--- src/rtl/ask_demod_pkg.sv ---
// Shared constants and types for the ASK demodulator: default sample widths,
// the saturated magnitude value and the bit-synchroniser state encoding.
package ask_demod_pkg;

    localparam int ASK_DATA_W = 12;
    localparam int ASK_MAG_W  = ASK_DATA_W - 1;
    localparam logic [ASK_MAG_W-1:0] ASK_MAG_SAT = 11'd2047;

    typedef enum logic {
        HUNT = 1'b0,
        SYNC = 1'b1
    } sync_state_t;

endpackage

--- src/rtl/ask_peak_detector.sv ---
// Per-window peak envelope detector: saturating |x|, window counter and running
// max. Exposes the closing-sample max combinationally so hysteresis lands at t+1.
module ask_peak_detector
    import ask_demod_pkg::*;
#(
    parameter int DATA_W = ASK_DATA_W,
    parameter int CNT_W  = 16
) (
    input  logic              clk,
    input  logic              reset,
    input  logic              en,
    input  logic [DATA_W-1:0] ask_in,
    input  logic [CNT_W-1:0]  win_len,
    output logic              win_last,
    output logic [DATA_W-2:0] win_max,
    output logic [DATA_W-2:0] peak_out,
    output logic              win_done
);

    localparam int MAG_W = DATA_W - 1;

    logic [DATA_W-1:0] neg;
    logic [MAG_W-1:0]  mag;
    logic [CNT_W-1:0]  win_len_m1;

    logic [CNT_W-1:0] win_cnt_q, win_cnt_d;
    logic [MAG_W-1:0] acc_q, acc_d;
    logic [MAG_W-1:0] peak_q, peak_d;
    logic             win_done_q, win_done_d;

    always_comb begin
        neg = -ask_in;
        if (ask_in[DATA_W-1]) begin
            // negating the most negative code wraps back to negative: saturate
            if (neg[DATA_W-1]) begin
                mag = '1;
            end else begin
                mag = neg[MAG_W-1:0];
            end
        end else begin
            mag = ask_in[MAG_W-1:0];
        end
    end

    always_comb begin
        win_len_m1 = (win_len == '0) ? '0 : win_len - CNT_W'(1);
        win_last   = en && (win_cnt_q >= win_len_m1);
        win_max    = (mag > acc_q) ? mag : acc_q;
    end

    always_comb begin
        win_cnt_d  = win_cnt_q;
        acc_d      = acc_q;
        peak_d     = peak_q;
        win_done_d = 1'b0;
        if (en) begin
            if (win_last) begin
                win_cnt_d  = '0;
                acc_d      = '0;
                peak_d     = win_max;
                win_done_d = 1'b1;
            end else begin
                win_cnt_d  = win_cnt_q + CNT_W'(1);
                acc_d      = win_max;
            end
        end
    end

    always_ff @(posedge clk or negedge reset) begin
        if (!reset) begin
            win_cnt_q  <= '0;
            acc_q      <= '0;
            peak_q     <= '0;
            win_done_q <= 1'b0;
        end else begin
            win_cnt_q  <= win_cnt_d;
            acc_q      <= acc_d;
            peak_q     <= peak_d;
            win_done_q <= win_done_d;
        end
    end

    assign peak_out = peak_q;
    assign win_done = win_done_q;

endmodule

--- src/rtl/ask_demodulator.sv ---
// ASK demodulator top: hysteresis thresholding of window peaks into env_bit and
// a window-count bit synchroniser that samples env_bit mid-bit.
//
// state | meaning
// HUNT  | unlocked, waiting for an envelope transition to align on
// SYNC  | counting windows per bit, emitting env_bit at mid-bit
module ask_demodulator
    import ask_demod_pkg::*;
#(
    parameter int DATA_W       = ASK_DATA_W,
    parameter int CNT_W        = 16,
    parameter int LOCK_TIMEOUT = 16
) (
    input  logic              clk,
    input  logic              reset,
    input  logic              en,
    input  logic [DATA_W-1:0] ask_in,
    input  logic [CNT_W-1:0]  win_len,
    input  logic [CNT_W-1:0]  bit_len,
    input  logic [DATA_W-2:0] thr_hi,
    input  logic [DATA_W-2:0] thr_lo,
    output logic [DATA_W-2:0] peak_out,
    output logic              env_bit,
    output logic              data_out,
    output logic              data_valid,
    output logic              locked
);

    localparam int QW = $clog2(LOCK_TIMEOUT + 1);

    logic              win_last;
    logic [DATA_W-2:0] win_max;
    logic              win_done;

    ask_peak_detector #(
        .DATA_W (DATA_W),
        .CNT_W  (CNT_W)
    ) u_peak (
        .clk      (clk),
        .reset    (reset),
        .en       (en),
        .ask_in   (ask_in),
        .win_len  (win_len),
        .win_last (win_last),
        .win_max  (win_max),
        .peak_out (peak_out),
        .win_done (win_done)
    );

    sync_state_t      state_q, state_d;
    logic             env_bit_q, env_bit_d;
    logic             env_prev_q, env_prev_d;
    logic [CNT_W-1:0] bit_cnt_q, bit_cnt_d;
    logic [QW-1:0]    quiet_cnt_q, quiet_cnt_d;
    logic             edge_seen_q, edge_seen_d;
    logic             data_out_q, data_out_d;
    logic             data_valid_q, data_valid_d;
    logic             locked_q, locked_d;

    logic [CNT_W-1:0] bit_len_eff;
    logic [CNT_W-1:0] bit_half;
    logic             env_edge;
    logic [QW-1:0]    quiet_next;

    always_comb begin
        env_bit_d = env_bit_q;
        // thr_hi checked first so it wins when thresholds are inverted
        if (win_last) begin
            if (win_max >= thr_hi) begin
                env_bit_d = 1'b1;
            end else if (win_max < thr_lo) begin
                env_bit_d = 1'b0;
            end
        end
    end

    always_comb begin
        bit_len_eff = (bit_len == '0) ? CNT_W'(1) : bit_len;
        bit_half    = (bit_len[CNT_W-1:1] == '0) ? CNT_W'(1) : {1'b0, bit_len[CNT_W-1:1]};
        env_edge    = win_done && (env_bit_q != env_prev_q);
        quiet_next  = edge_seen_q ? '0 : quiet_cnt_q + QW'(1);
    end

    always_comb begin
        state_d      = state_q;
        env_prev_d   = env_prev_q;
        bit_cnt_d    = bit_cnt_q;
        quiet_cnt_d  = quiet_cnt_q;
        edge_seen_d  = edge_seen_q;
        data_out_d   = data_out_q;
        data_valid_d = 1'b0;
        locked_d     = locked_q;

        if (win_done) begin
            env_prev_d = env_bit_q;
        end

        case (state_q)
            HUNT: begin
                locked_d = 1'b0;
                if (env_edge) begin
                    bit_cnt_d   = bit_half;
                    quiet_cnt_d = '0;
                    edge_seen_d = 1'b0;
                    state_d     = SYNC;
                end
            end
            SYNC: begin
                if (win_done) begin
                    if (env_edge) begin
                        bit_cnt_d   = bit_half;
                        edge_seen_d = 1'b1;
                    end else if (bit_cnt_q <= CNT_W'(1)) begin
                        data_out_d   = env_bit_q;
                        data_valid_d = 1'b1;
                        bit_cnt_d    = bit_len_eff;
                        edge_seen_d  = 1'b0;
                        if (quiet_next >= QW'(LOCK_TIMEOUT)) begin
                            quiet_cnt_d = '0;
                            locked_d    = 1'b0;
                            state_d     = HUNT;
                        end else begin
                            quiet_cnt_d = quiet_next;
                            locked_d    = 1'b1;
                        end
                    end else begin
                        bit_cnt_d = bit_cnt_q - CNT_W'(1);
                    end
                end
            end
            default: state_d = HUNT;
        endcase
    end

    always_ff @(posedge clk or negedge reset) begin
        if (!reset) begin
            state_q      <= HUNT;
            env_bit_q    <= 1'b0;
            env_prev_q   <= 1'b0;
            bit_cnt_q    <= '0;
            quiet_cnt_q  <= '0;
            edge_seen_q  <= 1'b0;
            data_out_q   <= 1'b0;
            data_valid_q <= 1'b0;
            locked_q     <= 1'b0;
        end else begin
            state_q      <= state_d;
            env_bit_q    <= env_bit_d;
            env_prev_q   <= env_prev_d;
            bit_cnt_q    <= bit_cnt_d;
            quiet_cnt_q  <= quiet_cnt_d;
            edge_seen_q  <= edge_seen_d;
            data_out_q   <= data_out_d;
            data_valid_q <= data_valid_d;
            locked_q     <= locked_d;
        end
    end

    assign env_bit    = env_bit_q;
    assign data_out   = data_out_q;
    assign data_valid = data_valid_q;
    assign locked     = locked_q;

endmodule

--- config.mk ---
export PLATFORM = asap7
export DESIGN_NAME = ask_demodulator
export DESIGN_NICKNAME = d
export VERILOG_FILES = /design/src/rtl/ask_demod_pkg.sv /design/src/rtl/ask_peak_detector.sv /design/src/rtl/ask_demodulator.sv
export SDC_FILE = /design/constraint.sdc
export NUM_CORES = 1
export LEC_CHECK = 0
export ABC_AREA = 0
export BUFFER_PORTS_ARGS = -buffer_cell BUFx3_ASAP7_75t_R
export CAP_MARGIN = 20
export CORE_MARGIN = 1.2
export CORE_UTILIZATION = 59
export CORNER = TC
export DETAILED_ROUTE_END_ITERATION = 10
export GPL_TIMING_DRIVEN = 0
export HOLD_SLACK_MARGIN = 2.0
export PLACE_DENSITY = 0.88
export REMOVE_ABC_BUFFERS = 1
export SYNTH_ARGS = -nofsm -noshare
export SYNTH_HDL_FRONTEND = slang
export SYNTH_SLANG_ARGS = --single-unit
--- constraint.sdc ---
# times in ps, capacitances in fF
create_clock -name clk -period 700 [get_ports clk]
set_clock_uncertainty 15 [all_clocks]
set_input_delay 105 -clock clk [delete_from_list [all_inputs] [get_ports clk]]
set_output_delay 105 -clock clk [all_outputs]
set_load 10 [all_outputs]
# Word level (Yosys, flattened, before mapping)
# Index checks and enable logic that the tools add are counted.
[totals] reg_bits=67 out_inout_bits=15 wordCells=88
[classes] n_addsub=5 magnitude_cmp=6 n_eq_ne=6 muxes=43 bitwise=2 n_reduce_logical=13
[op_table] operator="two-way mux 16 bit" n=7
[op_table] operator="two-way mux 11 bit" n=4
[op_table] operator="logical NOT 16 bit" n=2
[op_table] operator="one-hot mux 16 bit (2 select lines)" n=1
[op_table] operator="subtractor 16 x 1 -> 16 bit, second input constant" n=2
[op_table] operator="two-way mux 5 bit" n=6
[op_table] operator="two-way mux 1 bit" n=20
[op_table] operator="adder 16 x 1 -> 16 bit, second input constant" n=1
[op_table] operator="greater-or-equal comparator 16 bit" n=1
[op_table] operator="less-or-equal comparator 16 x 1 -> 1 bit, second input constant" n=1
[op_table] operator="logical NOT 15 bit" n=1
[op_table] operator="two-way mux 15 bit" n=1
[op_table] operator="negator 12 bit" n=1
[op_table] operator="greater-or-equal comparator 11 bit" n=1
[op_table] operator="> comparator 11 bit" n=1
[op_table] operator="< comparator 11 bit" n=1
[op_table] operator="one-hot mux 5 bit (2 select lines)" n=1
[op_table] operator="AND reduction 4 bit" n=2
[op_table] operator="one-hot mux 1 bit (2 select lines)" n=3
[op_table] operator="AND reduction 2 bit" n=3
[op_table] operator="AND reduction 3 bit" n=2
[op_table] operator="adder 5 x 1 -> 5 bit, second input constant" n=1
[op_table] operator="greater-or-equal comparator 5 bit, second input constant" n=1
[op_table] operator="!= test 2 x 1 -> 1 bit, second input constant" n=2
[op_table] operator="6 further kinds" n=9

# Depth between registers and ports, before layout
# Gate-level depths: netlist of run 1.
[depth] word_depth=8 depth_mapped=15 depth_no_buf=14

# Modules after synthesis
# A second synthesis of run 1 with hierarchy kept.
[hier_totals] cells_unflattened=664 hier_area_um2=87.130
[by_module_without_submodules] module="ask_peak_detector" instances=1 cells_each=404 area_each_um2=52.882
[by_module_without_submodules] module="ask_demodulator" instances=1 cells_each=260 area_each_um2=34.248

# Worst setup path before layout of run 1
# No wires, ideal clock.
[synth_path] path_type="input to register" start="in ask_in[5]" end="reg env_bit_q, in the netlist env_bit" arrival_ps=596.7 required_ps=664.5 slack_ps=67.8 path_stages=15 path_cell_list="BUFx3 OR3x1 NOR2x2 AOI211x1 XNOR2x1 OR5x1 OR4x1 OAI21x1 BUFx6f NOR2x1 OA211x2 OA221x2 OR5x1 NAND3x1 AO221x2"
[synth_between] elab_chain_cells=8 elab_cells_between_ends=10 cone_classes="add/sub: 1; order compare: 3; mux: 4; reduce/logical: 2"
[synth_rtl] element="start, declared" line="ask_demodulator.sv:17" text="input logic [DATA_W-1:0] ask_in,"
[synth_rtl] element="negator 12 bit" line="ask_peak_detector.sv:32" text="neg = -ask_in;"
[synth_rtl] element="two-way mux 11 bit" line="ask_peak_detector.sv:35" text="if (neg[DATA_W-1]) begin"
[synth_rtl] element="two-way mux 11 bit *" line="ask_peak_detector.sv:33" text="if (ask_in[DATA_W-1]) begin"
[synth_rtl] element="> comparator 11 bit" line="ask_peak_detector.sv:48" text="win_max = (mag > acc_q) ? mag : acc_q;"
[synth_rtl] element="two-way mux 11 bit *" line="ask_peak_detector.sv:48"
[synth_rtl] element="greater-or-equal comparator 11 bit / < comparator 11 bit (equally long branches)" line="ask_demodulator.sv:69, ask_demodulator.sv:71"
[synth_rtl] element="nonzero test 2 bit (no line)"
[synth_rtl] element="AND reduction 2 bit (no line)"
[synth_rtl] element="end signal, assigned" line="ask_demodulator.sv:148" text="env_bit_q <= env_bit_d;"
[synth_rtl] element="end, declared" line="ask_demodulator.sv:51" text="logic env_bit_q, env_bit_d;"
# Every way passes the cells marked *; elsewhere a longest branch is shown, timed or not.
# A chain may end at the register's enable or synchronous reset.

# Final worst setup path of run 1
[layout_path] start="in ask_in[1]" end="reg env_bit_q, in the netlist env_bit"
# Same word-level chain as after synthesis.

==> flow_metrics.env, run 1 <==
export IMPL_vias=6390
export IMPL_synth_largest_area_cell="DFFASRHQNx1"
export IMPL_drt_m2_wl_um=556
export IMPL_endpoint="env_bit"
export IMPL_place_hpwl_um=1280
export IMPL_grt_ovfl_total=0
export IMPL_rsz0062_at_grt="no"
export IMPL_max_stage_delay_ps=96
export IMPL_cp_max_fo=25
export IMPL_grt_pass1_vias=6065
export IMPL_fin_area_um2=94.4
export IMPL_place_area_um2=92.5
export IMPL_yosysMostFrequentCell="INVx1"
export IMPL_grt_max_degree=67
export IMPL_slew_headroom_pct=30.2
export IMPL_gp_congestion=0.593
export IMPL_io_buffers=83
export IMPL_die_area_um2=200
export IMPL_r2r_end="env_bit"
export IMPL_hold_viol_final=0
export IMPL_avgSynthCellArea_um2=0.129
export IMPL_fin_setup_tns_ps=0
export IMPL_maxCapViolations=0
export IMPL_crit_path_start_kind="primary input"
export IMPL_cts_resized=0
export IMPL_crit_arrival_ps=711
export IMPL_die_height_um=14.2
export IMPL_final_antenna_net_count=0
export IMPL_wl_per_cell_um=1.89
export IMPL_m3_length_um=827
export IMPL_postCtsSetupRepairBufs=0
export IMPL_first_pass_iters=4
export IMPL_synth_compound_area_share_pct=27.0
export IMPL_syn_area_um2=81.6
export IMPL_cts_root_buf="BUFx4"
export IMPL_reg2reg_slack_ps=95
export IMPL_min_period_over_period_pct=97.4
export IMPL_min_path_type="reg2reg"
export IMPL_peakVddDrop_v=0.00295
export IMPL_core_um2=132
export IMPL_period_minus_slack_ps=682
export IMPL_cts_made_buffers=9
export IMPL_synthSimpleGateAreaFrac_pct=27.6
export IMPL_h_tree_depth=3
export IMPL_grt_pass1_wl_um=2660
export IMPL_fmax_mhz=1470
export IMPL_drtIter0Drc=173
export IMPL_slew_violations=0
export IMPL_dp_worst_setup_slack_ps=-42.5
export IMPL_synth_xor_area_share_pct=7.76
export IMPL_drive_gt1_share_pct=36.2
export IMPL_syn_inst=634
export IMPL_ys_flop_type="DFFASRHQNx1"
export IMPL_wirelength_um=1630
export IMPL_final_nets=842
export IMPL_drc=0
export IMPL_synth_top_cell_area_share_pct=30.7
export IMPL_power_density_nw_per_um2=7090
export IMPL_seq_area_um2=25.0
export IMPL_die_width_um=14.2
export IMPL_synth_distinct_cells=47
export IMPL_multi_input_area_um2=51.8
export IMPL_synth_area_leaders="DFFASRHQNx1, AO21x1, XNOR2x2, OR3x1, OA21x2"
export IMPL_setup_worst_path_start="ask_in[1]"
export IMPL_cts_clk_slew_worst_paths_ps=22
export IMPL_yosysSeqAreaShare_pct=30.7
export IMPL_finalSetupViolations=0
export IMPL_cp_end_kind="flip-flop"
export IMPL_wl_m4_um=152
export IMPL_r2r_start="u_peak.acc_q[10]"
export IMPL_grt_usage_pct=9.99
export IMPL_worst_pin_slew_ps=223
export IMPL_clock_path_buffers=2
export IMPL_cp_cell_sequence="BUFx3, OR4x1, OA211x2, AOI211x1, XOR2x2, AND5x1, AO221x2, OAI21x1, NOR2x1, OA211x2, OA221x2, OR5x1, NAND3x1, AO221x2"
export IMPL_power_leakage_nw=69.0
export IMPL_netlist_top_cells_count="INVx1, DFFASRHQNx1, AO21x1"
export IMPL_initial_core_util_pct=61.7
export IMPL_setup_slack_ps=18.2
export IMPL_clock_sinks=66
export IMPL_ys_async_sr_fraction_pct=100
export IMPL_critPathRequiredTime_ps=729
export IMPL_final_util_pct=71.4
export IMPL_highest_layer="M5"
export IMPL_r2r_cells=12
export IMPL_syn_to_final_growth_pct=15.7
export IMPL_antenna_cells=0
export IMPL_worstSetupPathType="in2reg"
export IMPL_yosysWarnings=1
export IMPL_cts_tree="done"
export IMPL_worst_hold_slack_ps=43.2
export IMPL_fillers=670
export IMPL_cts_hold_buffers_added=0
export IMPL_synth_seq_cells=66
export IMPL_synthAdderAreaFrac_pct=1.13
export IMPL_num_rows=42
export IMPL_outcome="completed"
export IMPL_worst_path_max_delay_cell="OAI21x1"
export IMPL_vias_per_cell=7.42
export IMPL_synth_comb_area_leader="simple AND/OR/NAND/NOR gates"
export IMPL_io_pins=84
export IMPL_insertion_delay_ps=63
[report_power, final]
group,internal (mW),switching [mW]
combinational,0.190,0.192
sequential,0.153,0.0440
clock,0.0482,0.0412
total,0.392,0.278
[cells by family after synthesis]
logic type               Yosys count
AND/OR/NAND/NOR                  245
AO/OA/AOI/OAI                    187
buffers and inverters             89
flip-flops                        66
XOR/XNOR                          39
adder cells (fa/ha/maj)            7
other                              1
[critical path, delay by kind of cell]
family | cells | cell delay (ps)
buffers and inverters | 1 | 20
AO/OA/AOI/OAI | 7 | 327
AND/OR/NAND/NOR | 5 | 216
XOR/XNOR | 1 | 35
[state kept, by name (all words and copies together), names as in the netlist]
signal,flops
u_peak.acc_q,11
u_peak.win_done,1
bit_cnt_q,16
env_prev_q,1
data_out,1
state_q,1
u_peak.peak_out,11
data_valid,1
edge_seen_q,1
quiet_cnt_q,4
locked,1
u_peak.win_cnt_q,16
env_bit,1
[final cells by class]
type,count,area share [%]
tie,66,3.06
tap,84,2.60
clock inverter,2,0.185
timing repair buffer,83,7.69
sequential,66,26.5
inverter,69,3.23
multi-input combinational,478,54.9
clock buffer,13,1.84
[worst min path at each step]
stage | start | end | slack (ps) | cells past startpoint
floorplan | u_peak.peak_out[6] | u_peak.peak_out[6] | 41 | 1
global placement | u_peak.peak_out[6] | u_peak.peak_out[6] | 43 | 1
detailed placement | u_peak.peak_out[6] | u_peak.peak_out[6] | 44 | 1
CTS | u_peak.peak_out[6] | u_peak.peak_out[6] | 43 | 1
global route | en | u_peak.acc_q[6] | 43 | 2
finish | u_peak.peak_out[6] | u_peak.peak_out[6] | 43 | 1
[layer usage]
layer	global-route usage [%]	vias up
M2	21.1	3390
M3	21.4	452
M6	0	0
M5	3.96	0
M7	0	-
M4	2.17	77
M1	-	2471
[per-stage QoR]
step | total power, mW | instances
after floorplan | 0.518 | 679
after global placement | 0.573 | 846
after detailed placement | 0.580 | 846
after CTS | 0.668 | 861
after global routing | 0.691 | 861
final | 0.669 | 861
[cells in the final DEF (no fill, tap or decap), types with 15 or more instances in the layout]
cell,instances
OR2x2,26
AND3x1,40
AND2x2,41
DFFASRHQNx1,66
BUFx3,83
OAI21x1,15
NAND2x1,29
OR3x1,44
AO21x1,52
TIEHIx1,66
OA211x2,18
AO221x1,24
OA21x2,36
INVx1,68
XNOR2x2,27
NOR2x1,31
No activity file was read; power rests on OpenSTA's default activity.
==> run 2, diff against run 1 <==
--- a/config.mk
+++ b/config.mk
@@ -8,7 +8,7 @@
 export ABC_AREA = 0
 export BUFFER_PORTS_ARGS = -buffer_cell BUFx3_ASAP7_75t_R
 export CAP_MARGIN = 20
-export CORE_MARGIN = 1.2
+export CORE_MARGIN = 2
 export CORE_UTILIZATION = 59
 export CORNER = TC
 export DETAILED_ROUTE_END_ITERATION = 10
@@ -16,6 +16,7 @@
 export HOLD_SLACK_MARGIN = 2.0
 export PLACE_DENSITY = 0.88
 export REMOVE_ABC_BUFFERS = 1
+export SLEW_MARGIN = 20
 export SYNTH_ARGS = -nofsm -noshare
 export SYNTH_HDL_FRONTEND = slang
 export SYNTH_SLANG_ARGS = --single-unit
==> run 2 against run 1 <==
Die area up 24%. Setup slack better by 0.30 ps. Cell count unchanged. Global-route usage down 1.6 points. Non-clock buffer count unchanged. Maximum frequency about the same. Critical path depth unchanged. Combinational power about the same. Hold slack worse by 0.20 ps. Total power down 0.82%. First-iteration DRC count up 6.4%. Clock-buffer cell count down 1. Highest routed layer is now M7.
==> flow_metrics.env, run 2 (synthesis gave the netlist of run 1 again) <==
export IMPL_cp_end_kind="flip-flop"
export IMPL_wirelength_um=1720
export IMPL_drt_m2_wl_um=582
export IMPL_wl_m4_um=163
export IMPL_grt_ovfl_total=0
export IMPL_drc=0
export IMPL_clock_path_buffers=2
export IMPL_period_minus_slack_ps=682
export IMPL_syn_to_final_growth_pct=15.5
export IMPL_grt_pass1_vias=6035
export IMPL_vias_per_cell=7.43
export IMPL_finalSetupViolations=0
export IMPL_m3_length_um=853
export IMPL_final_antenna_net_count=0
export IMPL_r2r_start="u_peak.acc_q[10]"
export IMPL_slew_headroom_pct=33.4
export IMPL_core_um2=132
export IMPL_fmax_mhz=1470
export IMPL_die_height_um=15.8
export IMPL_seq_area_um2=25.0
export IMPL_hold_viol_final=0
export IMPL_vias=6395
export IMPL_gp_congestion=0.589
export IMPL_cts_resized=0
export IMPL_final_common_cell="BUFx3"
export IMPL_fin_area_um2=94.2
export IMPL_postCtsSetupRepairBufs=0
export IMPL_h_tree_depth=3
export IMPL_hp_start="u_peak.peak_out[6]"
export IMPL_total_power_uw=664
export IMPL_place_hpwl_um=1360
export IMPL_power_leakage_nw=68.8
export IMPL_min_path_type="reg2reg"
export IMPL_cts_hold_buffers_added=0
export IMPL_drive_gt1_share_pct=36.2
export IMPL_power_density_nw_per_um2=7040
export IMPL_fillers=662
export IMPL_place_area_um2=92.5
export IMPL_initial_core_util_pct=61.7
export IMPL_min_period_over_period_pct=97.4
export IMPL_die_area_um2=248
export IMPL_cp_max_fo=25
export IMPL_placed_cells=846
export IMPL_insertion_delay_ps=63
export IMPL_crit_arrival_ps=710
export IMPL_r2r_cells=12
export IMPL_io_pins=84
export IMPL_maxCapViolations=0
export IMPL_drtIter0Drc=184
export IMPL_final_cell_mix="BUFx3, INVx1, DFFASRHQNx1, TIEHIx1, AO21x1"
export IMPL_final_nets=842
export IMPL_peakVddDrop_v=0.00316
export IMPL_grt_usage_pct=8.37
export IMPL_crit_path_start_kind="primary input"
export IMPL_highest_layer="M7"
export IMPL_worst_hold_slack_ps=43.0
export IMPL_fin_cells=861
export IMPL_slew_violations=0
export IMPL_setup_slack_ps=18.5
export IMPL_multi_input_area_um2=51.8
export IMPL_cts_made_buffers=9
export IMPL_grt_pass1_wl_um=2780
export IMPL_rsz0062_at_grt="no"
export IMPL_wl_per_cell_um=1.99
export IMPL_cts_root_buf="BUFx4"
export IMPL_top_regs="bit_cnt_q x16, u_peak.win_cnt_q x16"
export IMPL_critPathRequiredTime_ps=729
export IMPL_die_width_um=15.8
export IMPL_setup_worst_path_start="ask_in[1]"
export IMPL_worst_pin_slew_ps=213
export IMPL_io_buffers=83
export IMPL_cts_tree="done"
export IMPL_final_util_pct=71.2
export IMPL_num_rows=42
export IMPL_antenna_cells=0
export IMPL_outcome="completed"
export IMPL_worstSetupPathType="in2reg"
export IMPL_fin_setup_tns_ps=0
export IMPL_hold_depth=1
export IMPL_dp_worst_setup_slack_ps=-42.7
export IMPL_first_pass_iters=4
export IMPL_grt_max_degree=67
export IMPL_clock_sinks=66
export IMPL_cts_clk_slew_worst_paths_ps=22
## run 2: routing by layer
metal,vias to the layer above,track usage [%]
M1,2470,-
M2,3432,17.3
M3,399,17.3
M4,88,2.05
M5,4,4.05
M6,2,0
M7,-,0.139
## run 2: final cells by class
cell class,count,share of cell area [%]
multi-input combinational,478,55.0
sequential,66,26.6
timing repair buffer,83,7.71
inverter,69,3.23
tie,66,3.06
tap,84,2.60
clock buffer,12,1.62
clock inverter,3,0.248
## run 2: path summary, 6_finish.rpt
| path | end | slack (ps) |
|---|---|---|
| max | env_bit | 18 |
| min | u_peak.peak_out[6] | 43 |
| max reg2reg | env_bit | 95 |
| min reg2reg | u_peak.peak_out[6] | 43 |
| max in group asynchronous | u_peak.win_cnt_q[3] | 565 |
| min in group asynchronous | bit_cnt_q[4] | 50 |
## run 2: worst max-delay path, cell delays in order
cell	delay (ps)
BUFx3	20
OR4x1	72
OR4x1	55
AO31x2	27
OA211x2	37
AO21x1	23
AO221x2	41
OAI21x1	96
NOR2x1	52
OA211x2	43
OA221x2	33
OR5x1	51
NAND3x1	14
AO221x2	32
## run 2: power breakdown
group / leakage, nW / switching (mW) / internal [mW]
clock network: 2.25 / 0.0402 / 0.0427
logic: 55.1 / 0.193 / 0.190
registers: 11.4 / 0.0441 / 0.153
total: 68.8 / 0.277 / 0.386
==> run 3, diff against run 2 <==
--- a/config.mk
+++ b/config.mk
@@ -5,11 +5,11 @@
 export SDC_FILE = /design/constraint.sdc
 export NUM_CORES = 1
 export LEC_CHECK = 0
-export ABC_AREA = 0
+export ABC_AREA = 1
 export BUFFER_PORTS_ARGS = -buffer_cell BUFx3_ASAP7_75t_R
 export CAP_MARGIN = 20
 export CORE_MARGIN = 2
-export CORE_UTILIZATION = 59
+export CORE_UTILIZATION = 60
 export CORNER = TC
 export DETAILED_ROUTE_END_ITERATION = 10
 export GPL_TIMING_DRIVEN = 0
==> run 3 against run 2 <==
Non-clock buffer count increased by 2. Combinational power is 14% higher. Cell count increased by 18%. Critical path depth up 8. Core utilization shrank 1.0 points. Sequential power barely moved. Register-to-register slack improved by 37 ps. Area after synthesis increased by 14%. Setup slack improved by 11 ps. Hold slack gained 0.63 ps. Wire length is 2.0% lower. Clock-buffer cell count up 2. Largest power group unchanged.
==> flow_metrics.env, run 3 <==
export IMPL_peakVddDrop_v=0.00201
export IMPL_yosysMostFrequentCell="INVx1"
export IMPL_top_regs="bit_cnt_q x16, u_peak.win_cnt_q x16"
export IMPL_setup_slack_ps=29.6
export IMPL_yosysSeqAreaShare_pct=27.0
export IMPL_hold_viol_final=0
export IMPL_drc=0
export IMPL_period_minus_slack_ps=670
export IMPL_cts_made_buffers=9
export IMPL_vias=6708
export IMPL_cts_root_buf="BUFx4"
export IMPL_synth_top_cell_area_share_pct=27.0
export IMPL_finalSetupViolations=0
export IMPL_synth_distinct_cells=39
export IMPL_max_stage_delay_ps=105
export IMPL_cts_hold_buffers_added=0
export IMPL_drive_gt1_share_pct=25.4
export IMPL_postCtsSetupRepairBufs=0
export IMPL_wirelength_um=1680
export IMPL_first_pass_iters=4
export IMPL_synth_seq_cells=66
export IMPL_synth_largest_area_cell="DFFASRHQNx1"
export IMPL_rsz0062_at_grt="no"
export IMPL_die_width_um=16.4
export IMPL_maxCapViolations=0
export IMPL_dp_worst_setup_slack_ps=-32.6
export IMPL_core_um2=150
export IMPL_final_antenna_net_count=0
export IMPL_setup_worst_path_start="win_len[1]"
export IMPL_ys_flop_type="DFFASRHQNx1"
export IMPL_yosysWarnings=1
export IMPL_place_hpwl_um=1390
export IMPL_final_util_pct=70.2
export IMPL_slew_headroom_pct=34.4
export IMPL_avgSynthCellArea_um2=0.119
export IMPL_grt_pass1_wl_um=2800
export IMPL_die_height_um=16.4
export IMPL_ys_async_sr_fraction_pct=100
export IMPL_grt_pass1_vias=6136
export IMPL_grt_max_degree=67
export IMPL_crit_arrival_ps=708
export IMPL_io_buffers=83
export IMPL_wl_per_cell_um=1.66
export IMPL_worst_pin_slew_ps=210
export IMPL_cp_cell_sequence="BUFx3, NOR2x1, NAND2x1, NOR2x1, NAND2x1, NOR2x1, NAND2x1, NOR2x1, NAND2x1, NOR2x1, AND3x2, NAND3x1, NAND2x1, XOR2x2, NAND2x1, OAI21x1, NAND2x1, AOI21x1, BUFx6f, INVx1, NAND2x1, OAI22x1"
export IMPL_worstSetupPathType="in2reg"
export IMPL_gp_congestion=0.548
export IMPL_fin_setup_tns_ps=0
export IMPL_cp_end_kind="flip-flop"
export IMPL_r2r_start="u_peak.win_cnt_q[0]"
export IMPL_insertion_delay_ps=63
export IMPL_slew_violations=0
export IMPL_syn_to_final_growth_pct=13.8
export IMPL_crit_path_start_kind="primary input"
export IMPL_fillers=834
export IMPL_synth_area_leaders="DFFASRHQNx1, NOR2x1, NAND2x1, INVx1, AOI21x1"
export IMPL_antenna_cells=0
export IMPL_num_rows=45
export IMPL_h_tree_depth=3
export IMPL_grt_ovfl_total=0
export IMPL_cp_max_fo=21
export IMPL_final_common_cell="INVx1"
export IMPL_min_period_over_period_pct=95.8
export IMPL_drtIter0Drc=109
export IMPL_initial_core_util_pct=61.7
export IMPL_cts_clk_slew_worst_paths_ps=20
export IMPL_clock_sinks=66
export IMPL_syn_area_um2=92.7
export IMPL_hp_start="u_peak.acc_q[2]"
export IMPL_fmax_mhz=1490
export IMPL_critPathTopFamily="simple AND/OR/NAND/NOR gates"
export IMPL_grt_usage_pct=7.83
export IMPL_power_density_nw_per_um2=6760
export IMPL_final_nets=987
export IMPL_power_leakage_nw=75.6
export IMPL_cpMostUsedCell="NAND2x1"
export IMPL_die_area_um2=270
export IMPL_cts_tree="done"
export IMPL_netlist_top_cells_count="INVx1, NOR2x1, NAND2x1"
export IMPL_min_path_type="reg2reg"
export IMPL_vias_per_cell=6.63
export IMPL_worst_path_max_delay_cell="NAND2x1"
export IMPL_cts_resized=0
export IMPL_outcome="completed"
export IMPL_path_buf_inv=3
export IMPL_syn_inst=778
export IMPL_final_cell_mix="INVx1, NOR2x1, BUFx3, NAND2x1"
export IMPL_io_pins=84
export IMPL_critPathRequiredTime_ps=738
export IMPL_clock_path_buffers=2
run 3: cell types whose count changed in the layout (fill, tap and decap cells not counted), moves of 18 or more:
cell / before / now
NAND2x1: 29 / 80
AO221x1: 24 / 6
XOR2x2: 7 / 29
OAI21x1: 15 / 45
NAND2x2: 0 / 19
AOI21x1: 8 / 45
INVx1: 68 / 133
OR2x2: 26 / 3
XNOR2x2: 27 / 5
OR3x1: 44 / 7
NOR2x1: 31 / 97
run 3: cell families (layout without fill, tap and decap cells):
family	count (synthesis)	count (layout)	synth area share, %
flops	66	66	27.0
fa+ha+maj	4	4	0.566
compound gates	204	204	24.6
simple gates	303	303	32.4
buf+inv	162	241	8.84
xor+xnor	38	38	6.64
other cells	1	66	0.0472
run 3: final cells by class:
cell class | count | area (um2) | share of cell area, %
flip-flops and latches | 66 | 25.0 | 23.7
multi-input cells | 549 | 59.4 | 56.3
inverters | 141 | 6.28 | 5.96
well taps | 90 | 2.62 | 2.49
clock buffers | 14 | 1.65 | 1.56
tie cells | 66 | 2.89 | 2.74
clock inverters | 1 | 0.0729 | 0.0691
repair buffers | 85 | 7.55 | 7.16
run 3: through the flow:
stage / cells / power (mW) / hold slack (ps) / instance area [um2]
5_1_grt: 1012 / 0.742 / 45.7 / 106
3_5_place_dp: 997 / 0.635 / 43.6 / 104
6_report: 1012 / 0.713 / 43.6 / 106
4_1_cts: 1012 / 0.715 / 43.5 / 106
3_3_place_gp: 995 / 0.629 / 42.4 / 104
2_1_floorplan: 822 / 0.569 / 40.7 / 93.6
run 3: worst paths after layout:
kind / cells after the start / end / slack (ps)
worst max-delay path: 22 / u_peak.acc_q[7] / 30
worst min-delay path: 1 / u_peak.acc_q[2] / 44
worst max register to register: 17 / u_peak.acc_q[7] / 132
worst min register to register: 1 / u_peak.acc_q[2] / 44
max in group asynchronous: 1 / u_peak.acc_q[1] / 563
min in group asynchronous: 1 / bit_cnt_q[10] / 56
run 3: report_power, final:
part	switching, mW	internal [mW]	total (mW)
combinational	0.261	0.173	0.435
sequential	0.0422	0.154	0.196
clock	0.0387	0.0430	0.0818
run 3: layer usage:
metal | vias up | routed length (um) | GRT usage, %
M5 | 2 | 76 | 2.57
M4 | 72 | 174 | 1.97
M3 | 378 | 832 | 15.9
M2 | 3542 | 599 | 17.5
M1 | 2714 | - | -
M6 | 0 | 0 | 0
M7 | - | 0 | 0
run 3: worst reg2reg max path: cells and delay by family (launching register included):
family / cells / stage delay (ps)
and+or+nand+nor: 4 / 154
buffers and inverters: 2 / 104
AOI/OAI and AO/OA: 10 / 164
adders and majority gates: 1 / 25
DFF: 1 / 85
